### config.mk
export PLATFORM = ihp-sg13g2
export DESIGN_NAME = seg_scan_ctl
export DESIGN_NICKNAME = d
export VERILOG_FILES = /design/src/rtl/seg_pkg.sv /design/src/rtl/seg_decode.sv /design/src/rtl/seg_scan_ctl.sv
export SDC_FILE = /design/constraint.sdc
export NUM_CORES = 1
export LEC_CHECK = 0
export BUFFER_PORTS_ARGS = -buffer_cell sg13g2_buf_2
export CAP_MARGIN = 10
export CORE_ASPECT_RATIO = 1.1
export CORE_MARGIN = 25
export CORE_UTILIZATION = 35
export DETAILED_ROUTE_END_ITERATION = 10
export HOLD_SLACK_MARGIN = 0.03
export PLACE_DENSITY = 0.6
export SLEW_MARGIN = 10
export SYNTH_ARGS = -nofsm -noshare
export SYNTH_HDL_FRONTEND = slang
export SYNTH_HIERARCHICAL = 1
export SYNTH_SLANG_ARGS = --single-unit
### constraint.sdc
create_clock -name clk -period 1.6 [get_ports clk]
set_clock_uncertainty 0.15 [all_clocks]
set_input_delay 0.24 -clock clk [delete_from_list [all_inputs] [get_ports clk]]
set_output_delay 0.24 -clock clk [all_outputs]
set_load 0.02 [all_outputs]
### src/rtl/seg_pkg.sv
// seg_pkg: shared constants and helpers for the 7-segment scan controller.
//   GLYPH_TAB  - 16-entry gfedcba glyph table, active-high
//   SEG_OFF    - seg_d value with every segment and the decimal point dark
//   hex2seg()  - 4-bit value to glyph; values 10..15 blank in BCD mode
//   slot_mask()- low-bit mask of the prescaler that spans one digit slot
package seg_pkg;

    localparam logic [7:0] SEG_OFF = 8'h00;

    localparam logic [6:0] GLYPH_TAB [16] = '{
        7'h3F, 7'h06, 7'h5B, 7'h4F, 7'h66, 7'h6D, 7'h7D, 7'h07,
        7'h7F, 7'h6F, 7'h77, 7'h7C, 7'h39, 7'h5E, 7'h79, 7'h71
    };

    function automatic logic [6:0] hex2seg(input logic [3:0] val, input logic hex_en);
        logic [6:0] g;
        if (!hex_en && val > 4'd9) begin
            g = 7'h00;
        end else begin
            g = GLYPH_TAB[val];
        end
        return g;
    endfunction

    // Slot length is 2^(r+1) clocks with r = max(rate, 2), so the slot ends
    // when the low r+1 prescaler bits are all ones.
    function automatic logic [15:0] slot_mask(input logic [3:0] rate);
        logic [3:0] r;
        r = (rate < 4'd2) ? 4'd2 : rate;
        return 16'((32'd2 << r) - 32'd1);
    endfunction

endpackage

### src/rtl/seg_decode.sv
// seg_decode: combinational 4-bit to 7-segment glyph decode.
//   val_i    - digit value
//   hex_en_i - 1 = show A..F, 0 = blank values 10..15
//   seg_o    - gfedcba, active-high
module seg_decode
    import seg_pkg::*;
(
    input  logic [3:0] val_i,
    input  logic       hex_en_i,
    output logic [6:0] seg_o
);

    assign seg_o = hex2seg(val_i, hex_en_i);

endmodule

### src/rtl/seg_scan_ctl.sv
// seg_scan_ctl: multiplexed 7-segment scan controller for N_DIG digits.
//   clk, rst     - clock, synchronous active-high reset
//   en           - display enable; low clears counters and darkens outputs
//   rate         - slot length 2^(max(rate,2)+1) clocks
//   bright       - PWM duty (bright+1)/16
//   hex_en, lzb  - glyph mode and leading-zero blanking
//   digits, dp   - packed 4-bit digit values and decimal points, digit 0 rightmost
//   seg_d        - {dp, g..a}, polarity per SEG_ACT_LOW
//   seg_com      - one-hot digit select, polarity per COM_ACT_LOW
//   frame_start  - pulse on the first output cycle of digit 0's slot
module seg_scan_ctl
    import seg_pkg::*;
#(
    parameter int N_DIG       = 8,
    parameter int BLANK_CYC   = 2,
    parameter bit COM_ACT_LOW = 1'b0,
    parameter bit SEG_ACT_LOW = 1'b0
) (
    input  logic               clk,
    input  logic               rst,
    input  logic               en,
    input  logic [3:0]         rate,
    input  logic [3:0]         bright,
    input  logic               hex_en,
    input  logic               lzb,
    input  logic [4*N_DIG-1:0] digits,
    input  logic [N_DIG-1:0]   dp,
    output logic [7:0]         seg_d,
    output logic [N_DIG-1:0]   seg_com,
    output logic               frame_start
);

    localparam int             IW       = $clog2(N_DIG);
    localparam logic [IW-1:0]  LAST_IDX = IW'(N_DIG - 1);
    localparam logic [N_DIG-1:0] COM_INV = {N_DIG{COM_ACT_LOW}};
    localparam logic [7:0]     SEG_INV  = {8{SEG_ACT_LOW}};

    // Scan state
    logic [15:0]        pcnt_q, pcnt_d;
    logic [3:0]         pwm_q, pwm_d;
    logic [IW-1:0]      idx_q, idx_d;
    logic               run_q, run_d;   // enabled on the previous clock
    logic               fs_q, fs_d;     // current cycle is the first of a frame

    // Frame shadows
    logic [4*N_DIG-1:0] sh_digits_q, sh_digits_d;
    logic [N_DIG-1:0]   sh_dp_q, sh_dp_d;
    logic               sh_lzb_q, sh_lzb_d;
    logic               sh_hex_q, sh_hex_d;

    // Output registers
    logic [7:0]         seg_d_q, seg_d_d;
    logic [N_DIG-1:0]   seg_com_q, seg_com_d;
    logic               frame_start_q, frame_start_d;

    logic [15:0]        mask;
    logic [15:0]        pcnt_low;
    logic               slot_end;
    logic               load;
    logic               blank_cur;
    logic               active;
    logic [6:0]         glyph;
    logic [N_DIG-1:0]   com_act;

    assign mask     = slot_mask(rate);
    assign pcnt_low = pcnt_q & mask;
    assign slot_end = (pcnt_low == mask);

    // Next-state logic for counters and shadows.
    always_comb begin
        // NOTE: every variable gets a default first so no latch is inferred.
        pcnt_d      = pcnt_q;
        pwm_d       = pwm_q;
        idx_d       = idx_q;
        run_d       = run_q;
        fs_d        = 1'b0;
        load        = 1'b0;

        if (!en) begin
            pcnt_d = '0;
            pwm_d  = '0;
            idx_d  = '0;
            run_d  = 1'b0;
        end else if (!run_q) begin
            // First enabled clock: counters stay at zero so the next cycle is
            // cycle 0 of digit 0 with freshly loaded shadows.
            run_d = 1'b1;
            fs_d  = 1'b1;
            load  = 1'b1;
        end else begin
            pcnt_d = pcnt_q + 16'd1;
            pwm_d  = pwm_q + 4'd1;
            if (slot_end) begin
                if (idx_q == LAST_IDX) begin
                    idx_d = '0;
                    fs_d  = 1'b1;
                    load  = 1'b1;
                end else begin
                    idx_d = idx_q + IW'(1);
                end
            end
        end

        sh_digits_d = load ? digits : sh_digits_q;
        sh_dp_d     = load ? dp     : sh_dp_q;
        sh_lzb_d    = load ? lzb    : sh_lzb_q;
        sh_hex_d    = load ? hex_en : sh_hex_q;
    end

    // Leading-zero blank for the current digit: walk down from the top digit
    // while digits and decimal points stay zero. Digit 0 is never visited.
    always_comb begin
        logic zero_run;
        zero_run  = sh_lzb_q;
        blank_cur = 1'b0;
        for (int k = N_DIG - 1; k >= 1; k--) begin
            zero_run = zero_run && (sh_digits_q[4*k +: 4] == 4'd0) && !sh_dp_q[k];
            if (IW'(k) == idx_q) begin
                blank_cur = zero_run;
            end
        end
    end

    seg_decode u_decode (
        .val_i    (sh_digits_q[4*idx_q +: 4]),
        .hex_en_i (sh_hex_q),
        .seg_o    (glyph)
    );

    // Output decode from the current state; registered below.
    always_comb begin
        active = en && run_q && (pcnt_low >= 16'(BLANK_CYC)) && (pwm_q <= bright) && !blank_cur;

        com_act        = '0;
        com_act[idx_q] = 1'b1;

        seg_com_d     = (active ? com_act : '0) ^ COM_INV;
        seg_d_d       = (active ? {sh_dp_q[idx_q], glyph} : SEG_OFF) ^ SEG_INV;
        frame_start_d = fs_q;
    end

    always_ff @(posedge clk) begin
        // NOTE: sequential state uses non-blocking assignments only, so every
        // flop samples values from before this edge.
        if (rst) begin
            pcnt_q        <= '0;
            pwm_q         <= '0;
            idx_q         <= '0;
            run_q         <= 1'b0;
            fs_q          <= 1'b0;
            // NOTE: the shadows are ordinary flops, not a RAM, and are reset
            // so the first frame after reset has defined content.
            sh_digits_q   <= '0;
            sh_dp_q       <= '0;
            sh_lzb_q      <= 1'b0;
            sh_hex_q      <= 1'b0;
            seg_d_q       <= SEG_OFF ^ SEG_INV;
            seg_com_q     <= COM_INV;
            frame_start_q <= 1'b0;
        end else begin
            pcnt_q        <= pcnt_d;
            pwm_q         <= pwm_d;
            idx_q         <= idx_d;
            run_q         <= run_d;
            fs_q          <= fs_d;
            sh_digits_q   <= sh_digits_d;
            sh_dp_q       <= sh_dp_d;
            sh_lzb_q      <= sh_lzb_d;
            sh_hex_q      <= sh_hex_d;
            seg_d_q       <= seg_d_d;
            seg_com_q     <= seg_com_d;
            frame_start_q <= frame_start_d;
        end
    end

    assign seg_d       = seg_d_q;
    assign seg_com     = seg_com_q;
    assign frame_start = frame_start_q;

endmodule
==> key figures, run 1 <==
Setup path
  – Worst r2r dst: seg_d[3]
  – Worst EP arrival: 1.64 ns
  – CP Cell Sequence: buf_8, mux2_1, a21oi_2, o21ai_1, o21ai_1, buf_8, nor2_2, nor2_2, a21o_1, a221oi_1, and2_1
  – CP Capture Type: flip-flop
  – Worst Path Required: 1.64 ns
  – Kind of critical path: reg2reg
  – Largest stage delay, worst path: 0.22 ns
  – Crit path max fanout: 8
  – Critical R2R Launch: idx_q[1]
  – Worst r2r path cells: 11
  – Startpoint types: flip-flop
  – CP max stage cell: dfrbpq_2
  – Worst reg2reg setup slack: 0.0009 ns

Global route
  – Initial antenna violation count: 0
  – GRT overflow: 0
  – GRT Resource Usage Total: 0.0672
  – First-pass GRT wire length: 39.9 mm
  – Vias in the first global route: 6167
  – Largest net degree at the start of global routing: 17

CTS
  – CTS Buffer Depth: 2
  – Htree depth: 4
  – TritonCTS Buffers: 17
  – Clock Sinks: 84
  – Clk slew on worst S/H paths: 0.03 ns
  – Clock Tree Root: buf_8
  – Skew-Pair Late Insertion Delay: 0.30 ns
  – CTS tree: built

Timing
  – Final hold viol count: 0
  – RSZ-0062 raised after global routing: yes
  – Max Clk Rate: 625 MHz
  – Max-slew violations: 0
  – Max-Slew Margin vs Limit: 0.916
  – Final setup fails: 0
  – Fin crit period: 1.60 ns
  – Least-Margin Pin Slew: 0.210 ns
  – Final period util: 0.999
  – Setup TNS: 0 ns
  – Max-fanout violation count: 1

Layout
  – Post-route cell area: 13900 um2
  – Post-Layout Cell Count: 1057
  – Area Overhead vs Synth: 27.5%
  – Final Util: 0.457
  – FF/Latch Area: 4120 um2
  – N_diodes: 0
  – Multi-input logic area: 5650 um2
  – # fillers: 1901
  – Layout cell share with drive strength beyond 1: 0.149
  – Final net count: 1100

Power
  – Peak supply drop: 7090 uV
  – Leakage power: 1.10 uW
  – Power Total: 5740 uW
  – Pwr dens: 413 nW/um2

Routing
  – Starting DRT DRC Count: 301
  – Total Wirelength: 25.5 mm
  – DRC: 0
  – TritonRoute pass-1 iters: 4
  – Detail Route Antenna Nets: 0
  – Metal4 routed WL: 723 um
  – Metal2 WL: 13.8 mm
  – Metal3 WL: 11.0 mm
  – Vias post-DR: 6019
  – Number of vias per cell: 5.69
  – Drt wl/cell: 24.1 um

Synth
  – Syn_area_per_cell: 14.0 um2
  – Most used DFF post-synth: dfrbpq_1
  – Area share of the largest cell type after synthesis: 0.378
  – Sequential area share after synthesis: 0.378
  – Commonest cells post-synth: dfrbpq_1 (84), a21oi_1 (65), inv_1 (52), nand3_1 (52)
  – Synthesis Warnings: 4
  – Synth Instances: 779
  – Register bit total from synthesis: 84
  – Distinct cells, synth: 38
  – Largest cells by area after synthesis: dfrbpq_1 (38%), and3_1 (5.6%), a21oi_1 (5.4%), nand4_1 (5.1%), nand3_1 (4.3%)
  – Synth area leader: dfrbpq_1
  – Synthesized area: 10900 um2
  – Most common cell in the netlist: dfrbpq_1

Min path
  – Endpoint, Worst Hold: sh_digits_q[15]
  – HP Start: digits[15]
  – Worst min path class: in2reg
  – Hold depth: 4

Placement
  – Area after DPL: 12700 um2
  – Placed cell count: 1013
  – Gpl congestion: 0.503
  – PortBufs: 69
  – Dpl hpwl: 20.2 mm

Run status
  – Failing checks: fanout limit
  – Status: finished, violations left

Die
  – Initial Util: 0.358
  – Tap cells: 0
  – Die area: 51200 um2
  – Die height: 235 um
  – I/O pins: 70
  – Core area: 30400 um2
  – Core Rows: 48
  – Chip Width: 218 um

Run
  – Max-cap violation count: 0
[state kept, by name, indices dropped and copies added, names as in the netlist, 3 cells and up]
signal       cells
pcnt_q          16
seg_d            8
sh_digits_q     32
sh_dp_q          8
seg_com          8
pwm_q            4
idx_q            3
[routing by layer]
| layer | GRT usage | vias up | part of all wire |
|---|---|---|---|
| Metal5 | 0 | - | 0 |
| Metal4 | 0.000517 | 0 | 0.028 |
| Metal3 | 0.106 | 135 | 0.43 |
| Metal2 | 0.170 | 2651 | 0.54 |
| Metal1 | - | 3233 | - |
[cell families after synthesis]
logic type,Yosys count,share of synthesized area
simple gates,406,0.358
mux,3,0.00867
other cells,1,0.000667
flops,84,0.378
compound gates,130,0.118
xor+xnor,23,0.0307
buf+inv,132,0.105
[worst max path at each step]
stage,startpoint,endpoint,slack (ns),depth (start not counted)
global route,idx_q[1],seg_d[3],-0.07,12
detailed placement,rate[1],sh_digits_q[18],-0.11,11
finish,idx_q[1],seg_d[3],0.0009,11
floorplan,idx_q[0],seg_d[3],0.009,9
CTS,idx_q[1],seg_d[3],0.005,10
global placement,rate[1],sh_digits_q[18],-0.09,11
[worst max-delay path, delay by kind of cell (launching register included)]
family          cells  cell delay [ns]
compound gates      5             0.52
buf+inv             2             0.21
flops               1             0.22
mux                 1             0.14
simple gates        3             0.25
[placed cells by master, fill, tap and decap left out, drive strengths merged, types with 6 or more instances in the layout]
cell    synthesis  final
o21ai          33     33
xor2           12     12
nor4            7      7
dfrbpq         84     84
and3           48     48
and2           12     12
nand2          22     22
nor3           48     48
tiehi           1     84
buf            77    258
nor2b          52     52
nand4          51     51
a21o            6      6
a21oi          65     65
xnor2          11     11
a221oi         10     10
inv            55     67
nand3          52     52
a22oi          16     16
nor2           51     51
nand2b         49     49
[layout make-up]
cell class                      instances  area share
Sequential cell                        84       0.297
Clock inverter                         12     0.00471
Inverter                               55      0.0233
Timing Repair Buffer                  243       0.170
Multi-Input combinational cell        562       0.407
Clock buffer                           17      0.0540
Tie cell                               84      0.0439
[power breakdown]
group | switching (uW) | internal (uW)
sequential | 50.2 | 2940
combinational | 288 | 223
clock | 720 | 1520
[repair_timing]
item                                    in CTS  in global routing
setup buffers                                2                 11
hold buffers                                 2                  0
gates resized for setup                      8                 32
pin swaps                                    2                 17
endpoints found under the setup margin      43                 51
endpoints found under the hold margin        2                  0
[stage by stage]
stage / hold WS (ns) / setup WS (ns)
6_report: 0.0530 / 0.000895
5_1_grt: 0.0368 / -0.0694
4_1_cts: 0.0308 / 0.00510
3_5_place_dp: 0.127 / -0.114
3_3_place_gp: 0.125 / -0.0866
2_1_floorplan: 0.0964 / 0.00913
No activity file was read; power rests on OpenSTA's default activity.
==> run 2, diff against run 1 <==
CORE_MARGIN = not set   (was 25)
CTS_BUF_LIST = sg13g2_buf_2 sg13g2_buf_4 sg13g2_buf_8   (was not set)
PLACE_DENSITY = 0.61   (was 0.6)
SYNTH_HIERARCHICAL = not set   (was 1)
==> run 2 against run 1 <==
Against the previous run:
- wire length fell by 35%
- via count fell by 35%
- count of clock-buffer cells in the layout did not move
- maximum frequency rose by 3.1%
- the run still ends with fanout limit unresolved
- global-route usage fell by 0.82 points
- utilization fell by 2.5 points
- sequential cell count did not move
- sequential power barely moved
- combinational power fell by 23%
==> key figures, run 2 <==
Setup path
  – Worst r2r path cells: 9
  – Kind of critical path: reg2reg
  – Largest stage delay, worst path: 0.20 ns
  – CP max stage cell: o21ai_1
  – Worst Path Required: 1.56 ns
  – Worst EP arrival: 1.51 ns
  – Crit path max fanout: 7
  – Startpoint types: flip-flop
  – Worst r2r dst: sh_dp_q[0]
  – Worst reg2reg setup slack: 0.05 ns
  – CP Cell Sequence: and4_1, o21ai_1, a21oi_2, nand3_1, o21ai_1, buf_8, buf_16, buf_8, mux2_1
  – Critical R2R Launch: pcnt_q[2]
  – CP Capture Type: flip-flop

Timing
  – RSZ-0062 raised after global routing: yes
  – Max-slew violations: 0
  – Final period util: 0.969
  – Max Clk Rate: 645 MHz
  – Fin crit period: 1.55 ns
  – Max-Slew Margin vs Limit: 0.916
  – Fin Hold WS: 0.0708 ns
  – Max-fanout violation count: 1
  – Setup slack after layout: 0.0496 ns
  – Least-Margin Pin Slew: 0.210 ns
  – Final hold viol count: 0
  – Final setup fails: 0

Synth
  – Synthesized area: 9050 um2
  – Distinct cells, synth: 37
  – Synth area leader: dfrbpq_1
  – Most used DFF post-synth: dfrbpq_1
  – Commonest cells post-synth: nor2b_1 (87), dfrbpq_1 (84), mux2_1 (51)
  – Syn_area_per_cell: 18.0 um2
  – Most common cell in the netlist: nor2b_1
  – Area share of the largest cell type after synthesis: 0.455
  – Synthesis Warnings: 1
  – Sequential area share after synthesis: 0.455
  – Synth Instances: 502
  – Largest cells by area after synthesis: dfrbpq_1 (45%), mux2_1 (10%), nor2b_1 (8.7%), nor2_1 (3.5%), mux4_1 (3.4%)
  – Register bit total from synthesis: 84

Run
  – Max-cap violation count: 0

Die
  – Tap cells: 0
  – Initial Util: 0.356
  – Chip Width: 188 um
  – Core Rows: 44
  – Die area: 38300 um2
  – Core area: 25400 um2
  – I/O pins: 70
  – Die height: 204 um

Power
  – Peak supply drop: 11700 uV
  – Pwr dens: 430 nW/um2
  – Leakage power: 0.953 uW
  – Power Total: 4710 uW

Layout
  – # fillers: 1574
  – Top flop regs: sh_digits_q: 32 flops, pcnt_q: 16 flops
  – Layout cell share with drive strength beyond 1: 0.162
  – Commonest non-fill, non-tap cell in the layout: nor2b_1
  – Post-route cell area: 11000 um2
  – Multi-input logic area: 4160 um2
  – Max reg flops: 32
  – N_diodes: 0
  – Final net count: 773
  – Commonest non-fill, non-tap cells in the layout: nor2b_1 (87), tiehi (84), dfrbpq_1 (78)
  – Largest Register: sh_digits_q
  – Area Overhead vs Synth: 21.1%
  – FF/Latch Area: 4130 um2

CTS
  – Clock Tree Root: buf_8
  – CTS Buffer Depth: 2
  – CTS Hold Bufs: 0
  – CTS tree: built
  – Clock Sinks: 84
  – TritonCTS Buffers: 17
  – Htree depth: 4
  – Clk slew on worst S/H paths: 0.03 ns
  – Skew-Pair Late Insertion Delay: 0.23 ns

Min path
  – HP Start: rst
  – Hold depth: 2
  – Worst min path class: in2reg
  – Endpoint, Worst Hold: frame_start

Global route
  – Largest net degree at the start of global routing: 17
  – First-pass GRT wire length: 26.2 mm
  – GRT overflow: 0
  – Initial antenna violation count: 0
  – GRT Resource Usage Total: 0.0590
  – Vias in the first global route: 4222

Run status
  – Failing checks: fanout limit
  – Status: finished, violations left

Placement
  – Area after DPL: 10300 um2
  – DP Worst Slack: -0.287 ns
  – Dpl hpwl: 13.2 mm
  – Gpl congestion: 0.491
  – PortBufs: 69

Routing
  – DRC: 0
  – Starting DRT DRC Count: 163
  – Drt wl/cell: 22.6 um
  – Vias post-DR: 3883
  – Detail Route Antenna Nets: 0
  – Total Wirelength: 16.5 mm
  – Number of vias per cell: 5.32
  – TritonRoute pass-1 iters: 4
[run 2: stage by stage]
stage	cells	setup TNS [ns]	utilization
after floorplan	585	0	-
after global placement	690	-2.48	0.404
after detailed placement	692	-6.01	0.404
after CTS	725	0	0.425
after global routing	730	-1.27	0.431
final	730	0	0.431
[run 2: critical path, delay by kind of cell, from the launching register on]
family | cells | cell delay (ns)
simple gates | 2 | 0.31
buf+inv | 3 | 0.28
mux | 1 | 0.15
flops | 1 | 0.19
compound gates | 3 | 0.35
[run 2: cells by family (layout without fill, tap and decap cells)]
| family | Yosys count | count (layout) | synth area share |
|---|---|---|---|
| AO/OA/AOI/OAI | 53 | 53 | 0.0587 |
| XOR/XNOR | 20 | 20 | 0.0321 |
| buffers and inverters | 62 | 207 | 0.0876 |
| flip-flops | 84 | 84 | 0.455 |
| multiplexers | 59 | 59 | 0.136 |
| other | 1 | 84 | 0.000802 |
| AND/OR/NAND/NOR | 223 | 223 | 0.230 |
[run 2: final cells by class]
| cell class | instances | share of cell area |
|---|---|---|
| clock inverter | 12 | 0.00596 |
| tie | 84 | 0.0557 |
| clock buffer | 17 | 0.0366 |
| timing repair buffer | 159 | 0.136 |
| sequential | 84 | 0.377 |
| multi-input combinational | 355 | 0.380 |
| inverter | 19 | 0.00994 |
[run 2: power by group]
| part | internal [uW] | switching (uW) | total [uW] |
|---|---|---|---|
| Clock | 796 | 565 | 1360 |
| Sequential | 2930 | 34.2 | 2960 |
| Combinational | 220 | 172 | 393 |
[run 2: worst max path at each step]
stage	from	endpoint	slack [ns]	cells past startpoint
final	pcnt_q[2]	sh_dp_q[0]	0.05	9
after global routing	pcnt_q[2]	sh_digits_q[30]	-0.05	8
after CTS	run_q	sh_dp_q[0]	0.02	9
after detailed placement	rate[1]	sh_digits_q[17]	-0.29	11
after global placement	rate[1]	sh_digits_q[9]	-0.1	9
after floorplan	run_q	sh_digits_q[0]	0.04	11
[run 2: per-layer routing]
layer   wire, um  track usage  vias up
Metal4       257            0        0
Metal5         0            0        -
Metal2      9040        0.150     1688
Metal1         -            -     2144
Metal3      7220       0.0927       51
[run 2: what timing repair did]
action,in CTS,in global routing
setup buffers,4,6
pin swaps,2,12
hold endpoints to repair,0,0
endpoints found under the setup margin,36,54
resized for setup,8,16
==> run 3, diff against run 2 <==
PLACE_DENSITY = 0.6   (was 0.61)
SYNTH_HIERARCHICAL = 1   (was not set)
==> run 3 against run 2 <==
Against the previous run:
- the flow still finishes with violations (fanout limit)
- hold slack improved by 0.043 ns
- combinational power rose by 28%
- via count rose by 55%
- sequential power barely moved
- die area rose by 17%
- sequential cell count did not move
- count of clock-buffer cells in the layout did not move
- critical path depth did not move
- non-clock buffer count rose by 74
- largest cell class unchanged
- largest power group unchanged
==> key figures, run 3 (synthesized netlist as in run 1, its figures left out) <==
Power
  – Gate power share: 0.103
  – Switch Pwr: 924 uW
  – Seq pwr share: 0.613
  – Clock share of power: 0.284
  – Leakage power: 1.11 uW
  – Peak supply drop: 4730 uV
  – Pwr dens: 368 nW/um2
  – Switching share of power: 0.190
  – Pint: 3950 uW

Layout
  – Max reg flops: 32
  – Commonest non-fill, non-tap cells in the layout: buf_1 (130), buf_2 (85), tiehi (84)
  – FF/Latch Area: 4120 um2
  – Layout cell share with drive strength beyond 1: 0.140
  – Final net count: 1090
  – N_diodes: 0
  – Multi-input logic area: 5660 um2
  – Top flop regs: sh_digits_q: 32 flops, pcnt_q: 16 flops
  – Area Overhead vs Synth: 21.7%
  – Largest Register: sh_digits_q
  – # fillers: 1985
  – Commonest non-fill, non-tap cell in the layout: buf_1
  – Post-route cell area: 13200 um2

Placement
  – Area after DPL: 12600 um2
  – Dpl hpwl: 19.5 mm
  – Gpl congestion: 0.498
  – PortBufs: 69

Routing
  – Drt wl/cell: 23.5 um
  – TritonRoute pass-1 iters: 4
  – Metal2 WL: 12.8 mm
  – DRC: 0
  – Number of vias per cell: 5.74
  – Vias post-DR: 6013
  – Starting DRT DRC Count: 360
  – Detail Route Antenna Nets: 0
  – Metal3 WL: 11.0 mm
  – Metal4 routed WL: 765 um
  – Total Wirelength: 24.6 mm

CTS
  – Htree depth: 4
  – Clock Sinks: 84
  – Clk slew on worst S/H paths: 0.03 ns
  – CTS Hold Bufs: 0
  – CTS tree: built
  – TritonCTS Buffers: 17
  – Skew-Pair Late Insertion Delay: 0.24 ns
  – CTS Buffer Depth: 2
  – Clock Tree Root: buf_8

Timing
  – RSZ-0062 raised after global routing: yes
  – Final hold viol count: 0
  – Final period util: 0.996
  – Fin crit period: 1.59 ns
  – Max-slew violations: 0
  – Max-Slew Margin vs Limit: 0.884
  – Fin Hold WS: 0.113 ns
  – Max Clk Rate: 627 MHz
  – Setup TNS: 0 ns
  – Max-fanout violation count: 1
  – Least-Margin Pin Slew: 0.291 ns
  – Final setup fails: 0

Run status
  – Failing checks: fanout limit
  – Status: finished, violations left

Die
  – Core Rows: 48
  – Initial Util: 0.358
  – Die height: 220 um
  – Chip Width: 203 um
  – Core area: 30400 um2
  – Tap cells: 0
  – I/O pins: 70
  – Die area: 44700 um2

Setup path
  – Worst EP arrival: 1.57 ns
  – CP Capture Type: flip-flop
  – Crit path max fanout: 6
  – Worst Path Required: 1.57 ns
  – Startpoint types: flip-flop
  – Kind of critical path: reg2reg

Global route
  – GRT Resource Usage Total: 0.0750
  – Initial antenna violation count: 0
  – GRT overflow: 0
  – Vias in the first global route: 6157
  – First-pass GRT wire length: 38.8 mm
  – Largest net degree at the start of global routing: 17

Min path
  – Worst min path class: in2reg

Run
  – Max-cap violation count: 0
-- run 3: cell type report --
class	instances	area share
flip-flops and latches	84	0.311
inverters	55	0.0243
multi-input cells	562	0.428
tie cells	84	0.0460
clock inverters	12	0.00493
repair buffers	233	0.155
clock buffers	17	0.0303
-- run 3: worst max-delay path: stages, from the launching register on --
cell      delay [ns]
dfrbpq_2        0.21
nor2b_2         0.14
buf_2           0.09
a22oi_1         0.07
o21ai_1         0.27
buf_2           0.18
a22oi_1         0.09
o21ai_1         0.11
nand2b_1        0.09
and2_1          0.08
-- run 3: worst paths after layout --
kind                            cells after the start  slack [ns]               to           from
worst max-delay path                                9       0.006         seg_d[0]       idx_q[1]
worst min-delay path                                4        0.11  sh_digits_q[20]     digits[20]
worst max register to register                      9       0.006         seg_d[0]       idx_q[1]
worst min register to register                      1        0.12      frame_start  frame_start_d
-- run 3: timing repair --
action,CTS,global route
gates resized for setup,1,23
endpoints found under the setup margin,8,51
pin swaps,0,10
setup buffers,3,7
-- run 3: power groups by stage --
stage	sequential, uW	clock [uW]	combinational (uW)
floorplan	2990	0	326
global placement	3010	0	484
detailed placement	3010	0	485
CTS	2980	1430	489
global route	2990	1510	561
finish	2980	1380	504
-- run 3: layer usage --
metal / GRT usage / share of wire / up-vias
Metal5: 0 / 0.0018 / -
Metal4: 0.00343 / 0.031 / 5
Metal3: 0.119 / 0.45 / 131
Metal2: 0.186 / 0.52 / 2658
Metal1: - / - / 3219
-- run 3: stage by stage --
step                total power, uW  setup WS (ns)  cells  utilization
global placement               3490        -0.0465   1008        0.415
finish                         4870        0.00605   1047        0.436
global route                   5060        -0.0858   1047        0.436
CTS                            4900        0.00770   1040        0.431
detailed placement             3500        -0.0519   1008        0.415
floorplan                      3320        0.00913    862            -
